--- src/rtl/fan_ctrl_pkg.sv ---
// Shared definitions for the fan controller front-end: FSM encoding,
// coefficient register map and default ADC handshake timeout.
package fan_ctrl_pkg;

    typedef enum logic [1:0] {
        ST_IDLE   = 2'd0,
        ST_COUNT  = 2'd1,
        ST_REQ    = 2'd2,
        ST_STROBE = 2'd3
    } state_t;

    localparam logic [2:0] ADDR_A0 = 3'd0;
    localparam logic [2:0] ADDR_A1 = 3'd1;
    localparam logic [2:0] ADDR_B0 = 3'd2;
    localparam logic [2:0] ADDR_B1 = 3'd3;
    localparam logic [2:0] ADDR_B2 = 3'd4;

    localparam int NUM_COEFFS             = 5;
    localparam int DEFAULT_TIMEOUT_CYCLES = 255;

    // Counter width able to hold 0..cycles-1 (at least one bit).
    function automatic int timeout_width(input int cycles);
        return (cycles < 2) ? 1 : $clog2(cycles);
    endfunction

endpackage

--- src/rtl/fan_ctrl_scheduler_if.sv ---
// Signal bundle between the fan controller scheduler and its environment
// (run control, ADC handshake, coefficient config port, PWM/PID outputs).
interface fan_ctrl_scheduler_if #(
    parameter int ADC_BITWIDTH        = 8,
    parameter int REG_BITWIDTH        = 5,
    parameter int PRESCALE_BITWIDTH   = 8,
    parameter int SAMPLE_DIV_BITWIDTH = 8
);
    logic                           enable_i;
    logic [PRESCALE_BITWIDTH-1:0]   prescale_i;
    logic [SAMPLE_DIV_BITWIDTH-1:0] sample_div_i;

    logic                           adc_req_o;
    logic                           adc_valid_i;
    logic [ADC_BITWIDTH-1:0]        adc_data_i;

    logic                           cfg_we_i;
    logic [2:0]                     cfg_addr_i;
    logic signed [REG_BITWIDTH-1:0] cfg_wdata_i;
    logic                           cfg_commit_i;

    logic                           clk_en_PWM_o;
    logic                           dataValid_STRB_o;
    logic [ADC_BITWIDTH-1:0]        ADC_value_o;
    logic signed [REG_BITWIDTH-1:0] a0_o;
    logic signed [REG_BITWIDTH-1:0] a1_o;
    logic signed [REG_BITWIDTH-1:0] b0_o;
    logic signed [REG_BITWIDTH-1:0] b1_o;
    logic signed [REG_BITWIDTH-1:0] b2_o;
    logic                           commit_pending_o;
    logic                           timeout_err_o;

    modport master (
        output enable_i, prescale_i, sample_div_i,
        output adc_valid_i, adc_data_i,
        output cfg_we_i, cfg_addr_i, cfg_wdata_i, cfg_commit_i,
        input  adc_req_o, clk_en_PWM_o, dataValid_STRB_o, ADC_value_o,
        input  a0_o, a1_o, b0_o, b1_o, b2_o, commit_pending_o, timeout_err_o
    );

    modport slave (
        input  enable_i, prescale_i, sample_div_i,
        input  adc_valid_i, adc_data_i,
        input  cfg_we_i, cfg_addr_i, cfg_wdata_i, cfg_commit_i,
        output adc_req_o, clk_en_PWM_o, dataValid_STRB_o, ADC_value_o,
        output a0_o, a1_o, b0_o, b1_o, b2_o, commit_pending_o, timeout_err_o
    );

endinterface

--- src/rtl/fan_ctrl_coeff_bank.sv ---
// PID coefficient bank: writes land in shadow regs; a commit stays pending until the sequencer
// raises apply at a safe point, then all five active regs update together one cycle later.
module fan_ctrl_coeff_bank
    import fan_ctrl_pkg::*;
#(
    parameter int REG_BITWIDTH = 5
) (
    input  logic                           clk,
    input  logic                           rst_n,
    input  logic                           we,
    input  logic [2:0]                     addr,
    input  logic signed [REG_BITWIDTH-1:0] wdata,
    input  logic                           commit,
    input  logic                           apply,
    output logic                           pending,
    output logic signed [REG_BITWIDTH-1:0] a0,
    output logic signed [REG_BITWIDTH-1:0] a1,
    output logic signed [REG_BITWIDTH-1:0] b0,
    output logic signed [REG_BITWIDTH-1:0] b1,
    output logic signed [REG_BITWIDTH-1:0] b2
);
    logic signed [REG_BITWIDTH-1:0] shadow_q [NUM_COEFFS];
    logic signed [REG_BITWIDTH-1:0] active_q [NUM_COEFFS];
    logic                           pending_q;
    logic                           do_apply;

    assign do_apply = apply && pending_q;

    always_ff @(posedge clk or negedge rst_n) begin
        if (!rst_n) begin
            for (int i = 0; i < NUM_COEFFS; i++) shadow_q[i] <= '0;
        end else if (we) begin
            case (addr)
                ADDR_A0: shadow_q[0] <= wdata;
                ADDR_A1: shadow_q[1] <= wdata;
                ADDR_B0: shadow_q[2] <= wdata;
                ADDR_B1: shadow_q[3] <= wdata;
                ADDR_B2: shadow_q[4] <= wdata;
                default: ;
            endcase
        end
    end

    always_ff @(posedge clk or negedge rst_n) begin
        if (!rst_n) begin
            for (int i = 0; i < NUM_COEFFS; i++) active_q[i] <= '0;
        end else if (do_apply) begin
            active_q <= shadow_q;
        end
    end

    // A commit seen while one is already pending is absorbed: one copy only.
    always_ff @(posedge clk or negedge rst_n) begin
        if (!rst_n) begin
            pending_q <= 1'b0;
        end else if (pending_q) begin
            if (apply) pending_q <= 1'b0;
        end else if (commit) begin
            pending_q <= 1'b1;
        end
    end

    assign pending = pending_q;
    assign a0      = active_q[0];
    assign a1      = active_q[1];
    assign b0      = active_q[2];
    assign b1      = active_q[3];
    assign b2      = active_q[4];

endmodule

--- src/rtl/fan_ctrl_scheduler.sv ---
// Fan controller sequencer: PWM prescaler, periodic ADC request, one-cycle PID strobe
// (valid in cycle k -> strobe in k+1), ADC timeout abort, atomic coefficient updates.
module fan_ctrl_scheduler
    import fan_ctrl_pkg::*;
#(
    parameter int ADC_BITWIDTH        = 8,
    parameter int REG_BITWIDTH        = 5,
    parameter int PRESCALE_BITWIDTH   = 8,
    parameter int SAMPLE_DIV_BITWIDTH = 8,
    parameter int TIMEOUT_CYCLES      = DEFAULT_TIMEOUT_CYCLES
) (
    input logic                clk_i,
    input logic                rstn_i,
    fan_ctrl_scheduler_if.slave bus
);
    localparam int              TO_W    = timeout_width(TIMEOUT_CYCLES);
    localparam logic [TO_W-1:0] TO_LAST = TO_W'(TIMEOUT_CYCLES - 1);

    state_t                         state_q;
    state_t                         state_d;
    logic [PRESCALE_BITWIDTH-1:0]   psc_q;
    logic [SAMPLE_DIV_BITWIDTH-1:0] tick_q;
    logic [TO_W-1:0]                to_q;
    logic [ADC_BITWIDTH-1:0]        adc_value_q;
    logic                           timeout_err_q;

    logic run;
    logic pwm_tick;
    logic sample_due;
    logic timeout_hit;
    logic capture;
    logic set_err;
    logic coeff_apply;

    // The prescaler keeps running through REQ/STROBE so the PWM never stalls.
    assign run         = bus.enable_i && (state_q != ST_IDLE);
    assign pwm_tick    = run && (psc_q >= bus.prescale_i);
    assign sample_due  = pwm_tick && (tick_q >= bus.sample_div_i);
    assign timeout_hit = (to_q == TO_LAST);

    always_comb begin
        state_d = state_q;
        capture = 1'b0;
        set_err = 1'b0;
        if (!bus.enable_i) begin
            state_d = ST_IDLE;
        end else begin
            case (state_q)
                ST_IDLE:   state_d = ST_COUNT;
                ST_COUNT:  if (sample_due) state_d = ST_REQ;
                ST_REQ: begin
                    if (bus.adc_valid_i) begin
                        capture = 1'b1;
                        state_d = ST_STROBE;
                    end else if (timeout_hit) begin
                        set_err = 1'b1;
                        state_d = ST_COUNT;
                    end
                end
                ST_STROBE: state_d = ST_COUNT;
                default:   state_d = ST_IDLE;
            endcase
        end
    end

    // Coefficients only move outside the request..strobe window.
    assign coeff_apply = (state_q == ST_IDLE) ||
                         ((state_q == ST_COUNT) && (state_d == ST_REQ));

    always_ff @(posedge clk_i or negedge rstn_i) begin
        if (!rstn_i) state_q <= ST_IDLE;
        else         state_q <= state_d;
    end

    always_ff @(posedge clk_i or negedge rstn_i) begin
        if (!rstn_i)               psc_q <= '0;
        else if (!run || pwm_tick) psc_q <= '0;
        else                       psc_q <= psc_q + PRESCALE_BITWIDTH'(1);
    end

    always_ff @(posedge clk_i or negedge rstn_i) begin
        if (!rstn_i) begin
            tick_q <= '0;
        end else if (state_q != ST_COUNT) begin
            tick_q <= '0;
        end else if (pwm_tick) begin
            tick_q <= sample_due ? '0 : tick_q + SAMPLE_DIV_BITWIDTH'(1);
        end
    end

    always_ff @(posedge clk_i or negedge rstn_i) begin
        if (!rstn_i)                to_q <= '0;
        else if (state_q != ST_REQ) to_q <= '0;
        else                        to_q <= to_q + TO_W'(1);
    end

    always_ff @(posedge clk_i or negedge rstn_i) begin
        if (!rstn_i)      adc_value_q <= '0;
        else if (capture) adc_value_q <= bus.adc_data_i;
    end

    always_ff @(posedge clk_i or negedge rstn_i) begin
        if (!rstn_i)      timeout_err_q <= 1'b0;
        else if (set_err) timeout_err_q <= 1'b1;
    end

    fan_ctrl_coeff_bank #(
        .REG_BITWIDTH(REG_BITWIDTH)
    ) u_coeff_bank (
        .clk     (clk_i),
        .rst_n   (rstn_i),
        .we      (bus.cfg_we_i),
        .addr    (bus.cfg_addr_i),
        .wdata   (bus.cfg_wdata_i),
        .commit  (bus.cfg_commit_i),
        .apply   (coeff_apply),
        .pending (bus.commit_pending_o),
        .a0      (bus.a0_o),
        .a1      (bus.a1_o),
        .b0      (bus.b0_o),
        .b1      (bus.b1_o),
        .b2      (bus.b2_o)
    );

    assign bus.adc_req_o        = (state_q == ST_REQ);
    assign bus.dataValid_STRB_o = (state_q == ST_STROBE);
    assign bus.clk_en_PWM_o     = pwm_tick;
    assign bus.ADC_value_o      = adc_value_q;
    assign bus.timeout_err_o    = timeout_err_q;

endmodule

--- src/flat_wrapper.sv ---
// flat-port wrapper written by rule: the top's interface ports become plain ports
module fan_ctrl_scheduler_flat import fan_ctrl_pkg::*;
#(
    parameter int ADC_BITWIDTH        = 8,
    parameter int REG_BITWIDTH        = 5,
    parameter int PRESCALE_BITWIDTH   = 8,
    parameter int SAMPLE_DIV_BITWIDTH = 8,
    parameter int TIMEOUT_CYCLES      = DEFAULT_TIMEOUT_CYCLES
)
  (clk_i, rstn_i, bus_enable_i, bus_prescale_i, bus_sample_div_i, bus_adc_valid_i, bus_adc_data_i, bus_cfg_we_i, bus_cfg_addr_i, bus_cfg_wdata_i, bus_cfg_commit_i, bus_adc_req_o, bus_clk_en_PWM_o, bus_dataValid_STRB_o, bus_ADC_value_o, bus_a0_o, bus_a1_o, bus_b0_o, bus_b1_o, bus_b2_o, bus_commit_pending_o, bus_timeout_err_o);
  fan_ctrl_scheduler_if #(.ADC_BITWIDTH(ADC_BITWIDTH), .REG_BITWIDTH(REG_BITWIDTH), .PRESCALE_BITWIDTH(PRESCALE_BITWIDTH), .SAMPLE_DIV_BITWIDTH(SAMPLE_DIV_BITWIDTH)) bus_i ();
  input logic clk_i;
  input logic rstn_i;
  input wire logic [$bits(bus_i.enable_i)-1:0] bus_enable_i;
  input wire logic [$bits(bus_i.prescale_i)-1:0] bus_prescale_i;
  input wire logic [$bits(bus_i.sample_div_i)-1:0] bus_sample_div_i;
  input wire logic [$bits(bus_i.adc_valid_i)-1:0] bus_adc_valid_i;
  input wire logic [$bits(bus_i.adc_data_i)-1:0] bus_adc_data_i;
  input wire logic [$bits(bus_i.cfg_we_i)-1:0] bus_cfg_we_i;
  input wire logic [$bits(bus_i.cfg_addr_i)-1:0] bus_cfg_addr_i;
  input wire logic [$bits(bus_i.cfg_wdata_i)-1:0] bus_cfg_wdata_i;
  input wire logic [$bits(bus_i.cfg_commit_i)-1:0] bus_cfg_commit_i;
  output wire logic [$bits(bus_i.adc_req_o)-1:0] bus_adc_req_o;
  output wire logic [$bits(bus_i.clk_en_PWM_o)-1:0] bus_clk_en_PWM_o;
  output wire logic [$bits(bus_i.dataValid_STRB_o)-1:0] bus_dataValid_STRB_o;
  output wire logic [$bits(bus_i.ADC_value_o)-1:0] bus_ADC_value_o;
  output wire logic [$bits(bus_i.a0_o)-1:0] bus_a0_o;
  output wire logic [$bits(bus_i.a1_o)-1:0] bus_a1_o;
  output wire logic [$bits(bus_i.b0_o)-1:0] bus_b0_o;
  output wire logic [$bits(bus_i.b1_o)-1:0] bus_b1_o;
  output wire logic [$bits(bus_i.b2_o)-1:0] bus_b2_o;
  output wire logic [$bits(bus_i.commit_pending_o)-1:0] bus_commit_pending_o;
  output wire logic [$bits(bus_i.timeout_err_o)-1:0] bus_timeout_err_o;
  assign bus_i.enable_i = bus_enable_i;
  assign bus_i.prescale_i = bus_prescale_i;
  assign bus_i.sample_div_i = bus_sample_div_i;
  assign bus_i.adc_valid_i = bus_adc_valid_i;
  assign bus_i.adc_data_i = bus_adc_data_i;
  assign bus_i.cfg_we_i = bus_cfg_we_i;
  assign bus_i.cfg_addr_i = bus_cfg_addr_i;
  assign bus_i.cfg_wdata_i = bus_cfg_wdata_i;
  assign bus_i.cfg_commit_i = bus_cfg_commit_i;
  assign bus_adc_req_o = bus_i.adc_req_o;
  assign bus_clk_en_PWM_o = bus_i.clk_en_PWM_o;
  assign bus_dataValid_STRB_o = bus_i.dataValid_STRB_o;
  assign bus_ADC_value_o = bus_i.ADC_value_o;
  assign bus_a0_o = bus_i.a0_o;
  assign bus_a1_o = bus_i.a1_o;
  assign bus_b0_o = bus_i.b0_o;
  assign bus_b1_o = bus_i.b1_o;
  assign bus_b2_o = bus_i.b2_o;
  assign bus_commit_pending_o = bus_i.commit_pending_o;
  assign bus_timeout_err_o = bus_i.timeout_err_o;
  fan_ctrl_scheduler #(.ADC_BITWIDTH(ADC_BITWIDTH), .REG_BITWIDTH(REG_BITWIDTH), .PRESCALE_BITWIDTH(PRESCALE_BITWIDTH), .SAMPLE_DIV_BITWIDTH(SAMPLE_DIV_BITWIDTH), .TIMEOUT_CYCLES(TIMEOUT_CYCLES)) u_core (.clk_i(clk_i), .rstn_i(rstn_i), .bus(bus_i));
endmodule
--- config.mk ---
export PLATFORM = asap7
export DESIGN_NAME = fan_ctrl_scheduler_flat
export DESIGN_NICKNAME = d
export VERILOG_FILES = /design/src/rtl/fan_ctrl_pkg.sv /design/src/rtl/fan_ctrl_scheduler_if.sv /design/src/rtl/fan_ctrl_coeff_bank.sv /design/src/rtl/fan_ctrl_scheduler.sv /design/src/flat_wrapper.sv
export SDC_FILE = /design/constraint.sdc
export NUM_CORES = 1
export LEC_CHECK = 0
export ABC_CLOCK_PERIOD_IN_PS = 275
export BUFFER_PORTS_ARGS = -buffer_cell BUFx2_ASAP7_75t_R
export CAP_MARGIN = 20
export CELL_PAD_IN_SITES_DETAIL_PLACEMENT = 1
export CELL_PAD_IN_SITES_GLOBAL_PLACEMENT = 1
export CORE_MARGIN = 2.5
export CORE_UTILIZATION = 47
export CORNER = BC
export DETAILED_ROUTE_END_ITERATION = 8
export PLACE_DENSITY_LB_ADDON = 0.08
export SYNTH_ARGS = -nofsm -noshare
export SYNTH_HDL_FRONTEND = slang
export SYNTH_SLANG_ARGS = --single-unit
--- constraint.sdc ---
# times in ps, capacitances in fF
create_clock -name clk_i -period 275 [get_ports clk_i]
set_input_delay 55 -clock clk_i [delete_from_list [all_inputs] [get_ports clk_i]]
set_output_delay 55 -clock clk_i [all_outputs]
set_load 1 [all_outputs]
==> results of run 1 <==
[cell type report]
cell class / count / area (um2)
multi-input combinational: 249 / 25.7
clock inverter: 1 / 0.0875
sequential: 86 / 32.6
tie: 86 / 3.76
clock buffer: 15 / 1.98
fill: 928 / 51.1
tap: 82 / 2.39
timing repair buffer: 89 / 6.81
inverter: 52 / 2.27
[through the flow]
stage | hold WS (ps) | power (mW) | cell area, um2 | TNS (ps)
2_1_floorplan | 35.8 | 0.682 | 66.1 | 0
3_3_place_gp | 37.2 | 0.763 | 73.1 | 0
3_5_place_dp | 38.1 | 0.768 | 73.1 | 0
4_1_cts | 16.4 | 1.10 | 75.2 | 0
5_1_grt | 15.5 | 1.13 | 75.7 | -0.185
6_report | 16.1 | 1.09 | 75.7 | 0
[metal layers]
layer	up-vias	GRT usage (%)
M7	-	0
M6	0	0
M5	0	2.20
M4	60	2.77
M3	183	12.6
M2	2374	11.3
M1	1600	-
[cell families after synthesis]
logic type	Yosys count
adder cells (fa/ha/maj)	1
other	1
AND/OR/NAND/NOR	136
XOR/XNOR	9
AO/OA/AOI/OAI	103
flip-flops	86
buffers and inverters	68
[placed cells by master (no fill, tap or decap), types with 2 or more instances in the layout]
cell and n:
AO221x1 2, BUFx2 76, OA21x2 29, OR4x1 4
NAND2x1 35, AND4x1 2, OR2x2 9, OA31x2 2
BUFx6f 2, BUFx4 9, INVx1 52, OR3x1 13
AOI21x1 27, DFFASRHQNx1 86, BUFx12 2, OA211x2 9
AO22x1 2, NOR2x1 19, BUFx8 3, XOR2x2 6
OA22x2 4, OAI21x1 6, AND3x1 43, BUFx3 12
TIEHIx1 86, AND2x2 8, AO21x1 15
[sequential cells by signal, indices dropped and copies added, names as in the netlist]
name                          flops
u_core.u_coeff_bank.b0            5
u_core.state_q                    2
u_core.u_coeff_bank.shadow_q     25
u_core.psc_q                      8
u_core.u_coeff_bank.pending       1
u_core.to_q                       8
u_core.u_coeff_bank.a0            5
u_core.tick_q                     8
u_core.u_coeff_bank.a1            5
u_core.bus.timeout_err_o          1
u_core.u_coeff_bank.b1            5
u_core.bus.ADC_value_o            8
u_core.u_coeff_bank.b2            5
[worst max-delay path, cell delays in order (launching register included)]
cell and delay [ps]:
DFFASRHQNx1 51, OA211x2 28, AO221x1 24, OAI22x1 20
AOI21x1 16, NOR2x1 9, BUFx2 15
[what timing repair did]
item | 4_1_cts | 5_1_grt
setup endpoints to repair | 1 | 1
pin swaps | 0 | 2
gates cloned | 0 | 0
setup buffers | 1 | 5
[power groups by stage]
stage                     Combinational (mW)  Sequential, mW  Clock [mW]
after detailed placement               0.233           0.535           0
after floorplan                        0.156           0.526           0
final                                  0.230           0.522       0.339
after global routing                   0.246           0.526       0.355
after global placement                 0.230           0.533           0
after CTS                              0.235           0.523       0.342
[path summary, 6_finish.rpt]
check	to	startpoint	slack, ps	depth (start not counted)
worst max-delay path	bus_clk_en_PWM_o	u_core.psc_q[2]	9	6
worst max register to register	u_core.u_coeff_bank.a0[2]	u_core.tick_q[7]	34	7
worst min-delay path	u_core.u_coeff_bank.shadow_q[15]	rstn_i	16	1
max in group asynchronous	u_core.u_coeff_bank.shadow_q[0]	rstn_i	185	2
worst min register to register	u_core.bus.timeout_err_o	u_core.bus.timeout_err_o	38	1
min in group clk_i	u_core.bus.ADC_value_o[7]	bus_adc_data_i[7]	18	2
==> results.cfg, run 1 <==
[floorplan]
pin_count = 76
die_h_um = 16.5
die_w_um = 16.5
core_area_um2 = 127
rows = 41
die-area_um2 = 273
initial_utilization_pct = 49.2

[yosys]
async_flop_share_pct = 100
synth_top_area_cell = DFFASRHQNx1
synthXorXnorAreaFrac_pct = 2.36
syn_area_per_cell_um2 = 0.154
yosysUniqueCellTypes = 39
synthSimpleGateAreaFrac_pct = 19.5
ys.warnings.count = 1
ys.flop_type = DFFASRHQNx1
yosysMostFrequentCell = DFFASRHQNx1
synth_common_cells = 86 x DFFASRHQNx1, 52 x INVx1, 43 x AND3x1
synth_top_area_share_pct = 52.3
synth_cells = 404
synthAdderAreaFrac_pct = 0.210
syn_area_um2 = 62.4
yosys_register_bits = 86
yosysSeqAreaShare_pct = 52.3
synth_comb_area_leader = simple AND/OR/NAND/NOR gates
synth-compound-area-share_pct = 19.2
ys_top_cells_by_area = DFFASRHQNx1 52%, AND3x1 6.0%, AOI21x1 5.1%

[timing]
min_period_over_period_pct = 96.8
period_needed_ps = 266
max_clock_freq_mhz = 3760
slew_headroom_pct = 73.1
setup-violations-final = 0
finClkSkew_ps = 3.12
setup_ws_ps = 8.82
tightest_slew_ps = 86.0
hold_viol = 0
drv_slew = 0

[drt]
routed_wl_um = 1310
dr_wl_m3_um = 677
vias = 4217
wl_m2_um = 443
drc = 0
viasPerCell = 6.39
dr.pass1.iters = 4
wl_m4_um = 121
antenna_left = 0
top_layer = M5
drt_iter0_drc = 99
wl_per_cell_um = 1.98

[place]
io_buffers = 75
dp_slack_ps = 27.6
post-place-cells = 638
gp_congestion = 0.514
dp_hpwl_um = 1030

[worst_setup_path]
critPathArrivalTime_ps = 211
criticalPathCategory = reg -> out
required_ps = 220
worst_setup_path_end_kind = primary output
path_max_fanout = 4
startpoint_type = register

[pwr]
p_int_mw = 0.771
p_seq_share_pct = 47.8
peakVddDrop_v = 0.00400
power_frac_comb_pct = 21.1
p_sw_mw = 0.320
power_density_nw_per_um2 = 14400
leakage_nw = 37.4
swShare_pct = 29.3
clockPowerShare_pct = 31.1

[final_layout]
instances_no_fill = 660
areaGrowthSynthToFinish_pct = 21.3
final_core_util_pct = 59.7
nNetsFinal = 611
drive_gt1_share_pct = 30.6
n_antenna_cell = 0

[cts]
ctsHoldBuffers = 0
ctsHtreeMaxLevel = 3
cts.clk_slew.worst_paths_ps = 19
cts-root-buf = BUFx4
cts_tree = built
clock_latency_ps = 48
cts_made_buffers = 9
cts.sinks = 86
clockBufferDepth = 2
cts-resized-gates = 0

[run]
max_cap_violations = 0

[worst_hold_path]
min_path_type = in -> async

[global_route]
grt_pass1_wl_um = 2050
gr-usage-all-layers_pct = 5.93
grt_max_degree = 35
gr-total-overflow = 0
grt_pass1_vias = 4070

[run_status]
status = finished clean
(Power assumes the default switching activity.)
==> run 2, diff against run 1 <==
--- a/config.mk
+++ b/config.mk
@@ -13,6 +13,7 @@
 export CORE_MARGIN = 2.5
 export CORE_UTILIZATION = 47
 export CORNER = BC
+export CTS_BUF_LIST = BUFx8_ASAP7_75t_R
 export DETAILED_ROUTE_END_ITERATION = 8
 export PLACE_DENSITY_LB_ADDON = 0.08
 export SYNTH_ARGS = -nofsm -noshare
==> results.cfg, run 2 (same netlist as run 1, synthesis figures left out) <==
[cts]
cts_setup_buffers = 0
cts.clk_slew.worst_paths_ps = 12
cts-resized-gates = 0
cts_tree = built
cts-root-buf = BUFx8
ctsHtreeMaxLevel = 3
cts_made_buffers = 9
ctsHoldBuffers = 0
clock_latency_ps = 41
clockBufferDepth = 2
cts.sinks = 86

[final_layout]
multi_input_area_um2 = 25.7
nNetsFinal = 607
design_area_um2 = 75.6
fillers = 919
largest_reg_flops = 25
top_register = u_core.u_coeff_bank.shadow_q
areaGrowthSynthToFinish_pct = 21.2
drive_gt1_share_pct = 30.0
layout_common_cells = 86 x DFFASRHQNx1, 86 x TIEHIx1, 75 x BUFx2, 53 x INVx1, 43 x AND3x1
ff_latch_area_um2 = 32.6
final_core_util_pct = 59.6
n_antenna_cell = 0

[timing]
rsz0062_at_grt = false
period_needed_ps = 265
hold_viol = 0
drv_slew = 0
finClkSkew_ps = 2.66
min_period_over_period_pct = 96.3
tightest_slew_ps = 93.5
max_clock_freq_mhz = 3770
slew_headroom_pct = 70.8
setup_ws_ps = 10.1
finalSetupTns_ps = 0
setup-violations-final = 0

[pwr]
leakage_nw = 37.1
p_int_mw = 0.793
power_mw = 1.12
p_sw_mw = 0.326
power_frac_comb_pct = 20.6
clockPowerShare_pct = 32.5
swShare_pct = 29.2
p_seq_share_pct = 46.9
power_density_nw_per_um2 = 14800
peakVddDrop_v = 0.00426

[floorplan]
die-area_um2 = 273
initial_utilization_pct = 49.2
die_w_um = 16.5
die_h_um = 16.5
core_area_um2 = 127
rows = 41
pin_count = 76

[drt]
routed_wl_um = 1310
vias = 4183
drc = 0
wl_per_cell_um = 2.00
viasPerCell = 6.38
drt_iter0_drc = 99
dr_wl_m3_um = 678
antenna_left = 0
wl_m2_um = 444
wl_m4_um = 117
dr.pass1.iters = 3

[run]
max_cap_violations = 0

[worst_setup_path]
criticalPathCategory = reg -> out
r2r.worst_path.cells = 7
rrSetupSlack_ps = 38
startpoint_type = register
critPathArrivalTime_ps = 210
worst_setup_path_end_kind = primary output
timing.rr.end = u_core.u_coeff_bank.a0[2]
path_max_fanout = 5
r2r-start = u_core.tick_q[7]
required_ps = 220

[global_route]
grt_max_degree = 35
gr-total-overflow = 0
grt_pass1_vias = 4063
gr-usage-all-layers_pct = 5.93
grt_pass1_wl_um = 2050

[run_status]
status = finished clean

[place]
place_area_um2 = 73.1
dp_slack_ps = 27.6
dp_hpwl_um = 1030
io_buffers = 75
gp_congestion = 0.514

[worst_hold_path]
min_path_type = in -> async
run 2: metal layers:
layer  track usage [%]  up-vias  part of all wire [%]
M1                   -     1592                     -
M2                11.3     2348                    34
M3                12.6      184                    52
M4                2.68       57                   8.9
M5                2.34        2                   5.3
M6                   0        0                     0
M7                   0        -                     0
run 2: cell type report:
class	count	area share [%]
Inverter	52	3.01
Timing Repair Buffer	85	8.55
Tie cell	86	4.98
Tap cell	82	3.16
Multi-Input combinational cell	249	34.1
Clock buffer	12	2.78
Sequential cell	86	43.1
Clock inverter	4	0.328
run 2: how the worst max path moves through the flow:
stage                           start                         to  slack [ps]  cells after the start
floorplan             u_core.psc_q[1]  u_core.u_coeff_bank.a0[0]          48                      8
global placement    bus_prescale_i[6]  u_core.u_coeff_bank.b2[2]          31                      8
detailed placement  bus_prescale_i[6]  u_core.u_coeff_bank.a0[4]          28                      8
CTS                   u_core.psc_q[1]           bus_clk_en_PWM_o         0.2                      6
global route          u_core.psc_q[2]           bus_clk_en_PWM_o           2                      6
finish                u_core.psc_q[2]           bus_clk_en_PWM_o          10                      6
run 2: critical path, cell delays in order, from the launching register on:
cell and delay (ps):
DFFASRHQNx1 54, OA211x2 30, AO221x1 24, OAI22x1 20, AOI21x1 16, NOR2x1 9
BUFx2 15
run 2: metrics by stage:
step	std cells	hold slack, ps
after floorplan	489	35.8
final	656	24.1
after detailed placement	638	38.1
after global placement	638	37.2
after global routing	656	24.2
after CTS	654	24.7
run 2: power by group through the flow:
stage | registers [mW] | clock network, mW | logic [mW]
after CTS | 0.526 | 0.368 | 0.234
final | 0.524 | 0.364 | 0.230
after detailed placement | 0.535 | 0 | 0.233
after global routing | 0.529 | 0.381 | 0.246
after floorplan | 0.526 | 0 | 0.156
after global placement | 0.533 | 0 | 0.230
==> run 3, diff against run 2 <==
--- a/config.mk
+++ b/config.mk
@@ -15,7 +15,7 @@
 export CORNER = BC
 export CTS_BUF_LIST = BUFx8_ASAP7_75t_R
 export DETAILED_ROUTE_END_ITERATION = 8
-export PLACE_DENSITY_LB_ADDON = 0.08
+export PLACE_DENSITY_LB_ADDON = 0.1
 export SYNTH_ARGS = -nofsm -noshare
 export SYNTH_HDL_FRONTEND = slang
 export SYNTH_SLANG_ARGS = --single-unit
==> results.cfg, run 3 (same netlist as run 1, synthesis figures left out) <==
[timing]
period_needed_ps = 266
slew_headroom_pct = 68.4
whs_ps = 24.7
finClkSkew_ps = 2.64
setup-violations-final = 0
min_period_over_period_pct = 96.9
hold_viol = 0
max_clock_freq_mhz = 3750
drv_slew = 0
finalSetupTns_ps = 0
tightest_slew_ps = 101
setup_ws_ps = 8.63
rsz0062_at_grt = false

[drt]
vias = 4130
dr_wl_m3_um = 671
dr.pass1.iters = 4
wl_per_cell_um = 2.05
antenna_left = 0
wl_m4_um = 130
viasPerCell = 6.32
drt_iter0_drc = 110
routed_wl_um = 1340
drc = 0
wl_m2_um = 458

[run_status]
status = finished clean

[worst_hold_path]
min_path_type = in -> async

[worst_setup_path]
cp_top_family = compound AO/OA/AOI/OAI gates
max_stage_delay_ps = 54
cpMaxStageDelayCell = DFFASRHQNx1
r2r.worst_path.cells = 7
crit_buf_inv = 1
worstPathCellList = OA211x2 -> AO221x1 -> OAI22x1 -> AOI21x1 -> NOR2x1 -> BUFx2
cp_num_cells = 6
rrSetupSlack_ps = 24
criticalPathCategory = reg -> out
required_ps = 220
cp-endpoint = bus_clk_en_PWM_o
critPathArrivalTime_ps = 211
timing.rr.end = u_core.u_coeff_bank.b2[2]
r2r-start = u_core.tick_q[7]
crit_start = u_core.psc_q[2]
path_max_fanout = 5
startpoint_type = register
worst_setup_path_end_kind = primary output

[cts]
ctsHtreeMaxLevel = 3
cts.clk_slew.worst_paths_ps = 12
cts-root-buf = BUFx8
cts_tree = built
cts.sinks = 86
ctsHoldBuffers = 0
clock_latency_ps = 41
clockBufferDepth = 2
cts_made_buffers = 9

[floorplan]
initial_utilization_pct = 49.2
die_h_um = 16.5
die_w_um = 16.5
pin_count = 76
rows = 41
core_area_um2 = 127
die-area_um2 = 273

[global_route]
grt_pass1_wl_um = 2120
grt_pass1_vias = 4156
gr-usage-all-layers_pct = 6.13
grt_max_degree = 32
gr-total-overflow = 0

[place]
dp_hpwl_um = 1050
dp_slack_ps = 14.0
post-place-cells = 638
io_buffers = 75
gp_congestion = 0.530
place_area_um2 = 73.1

[pwr]
leakage_nw = 36.8
power_density_nw_per_um2 = 14700
peakVddDrop_v = 0.00414
power_mw = 1.11

[final_layout]
fillers = 943
areaGrowthSynthToFinish_pct = 20.8
design_area_um2 = 75.3
final_core_util_pct = 59.5
largest_reg_flops = 25
layout_common_cells = 86 x DFFASRHQNx1, 86 x TIEHIx1, 75 x BUFx2, 53 x INVx1, 43 x AND3x1
nNetsFinal = 606
drive_gt1_share_pct = 29.6
n_antenna_cell = 0
ff_latch_area_um2 = 32.6
instances_no_fill = 653
top_register = u_core.u_coeff_bank.shadow_q
multi_input_area_um2 = 25.7

[run]
max_cap_violations = 0
## run 3: changes by cell type in the layout (fill, tap and decap cells not counted)
cell | previous run | this run
INVx4 | 1 | 0
BUFx3 | 8 | 7
INVx2 | 2 | 1
## run 3: metal layers
| metal | vias up | part of all wire (%) | track usage [%] |
|---|---|---|---|
| M1 | 1588 | - | - |
| M2 | 2315 | 34 | 11.9 |
| M3 | 174 | 50 | 12.8 |
| M4 | 53 | 9.7 | 2.63 |
| M5 | 0 | 5.7 | 2.71 |
| M6 | 0 | 0 | 0 |
| M7 | - | 0 | 0 |
## run 3: cell type report
| class | count | area share (%) |
|---|---|---|
| clock buffers | 12 | 2.79 |
| clock inverters | 2 | 0.135 |
| inverters | 52 | 3.02 |
| multi-input cells | 249 | 34.2 |
| flip-flops and latches | 86 | 43.3 |
| well taps | 82 | 3.17 |
| tie cells | 86 | 4.99 |
| repair buffers | 84 | 8.46 |
## run 3: how the worst min path moves through the flow
stage	startpoint	endpoint
2_1_floorplan	u_core.bus.timeout_err_o	u_core.bus.timeout_err_o
3_3_place_gp	u_core.bus.timeout_err_o	u_core.bus.timeout_err_o
3_5_place_dp	u_core.bus.timeout_err_o	u_core.bus.timeout_err_o
4_1_cts	bus_adc_data_i[6]	u_core.bus.ADC_value_o[6]
5_1_grt	bus_adc_data_i[6]	u_core.bus.ADC_value_o[6]
6_report	rstn_i	u_core.u_coeff_bank.a1[2]
## run 3: repair_timing
action / in CTS / in global routing
setup buffers: 1 / 0
resized for setup: 0 / 0
setup endpoints to repair: 1 / 0
## run 3: report_power, final
group / internal, mW / switching [mW] / leakage, nW / total [mW]
sequential: 0.472 / 0.0521 / 10.1 / 0.525
combinational: 0.118 / 0.112 / 24.8 / 0.230
clock: 0.199 / 0.156 / 1.88 / 0.355
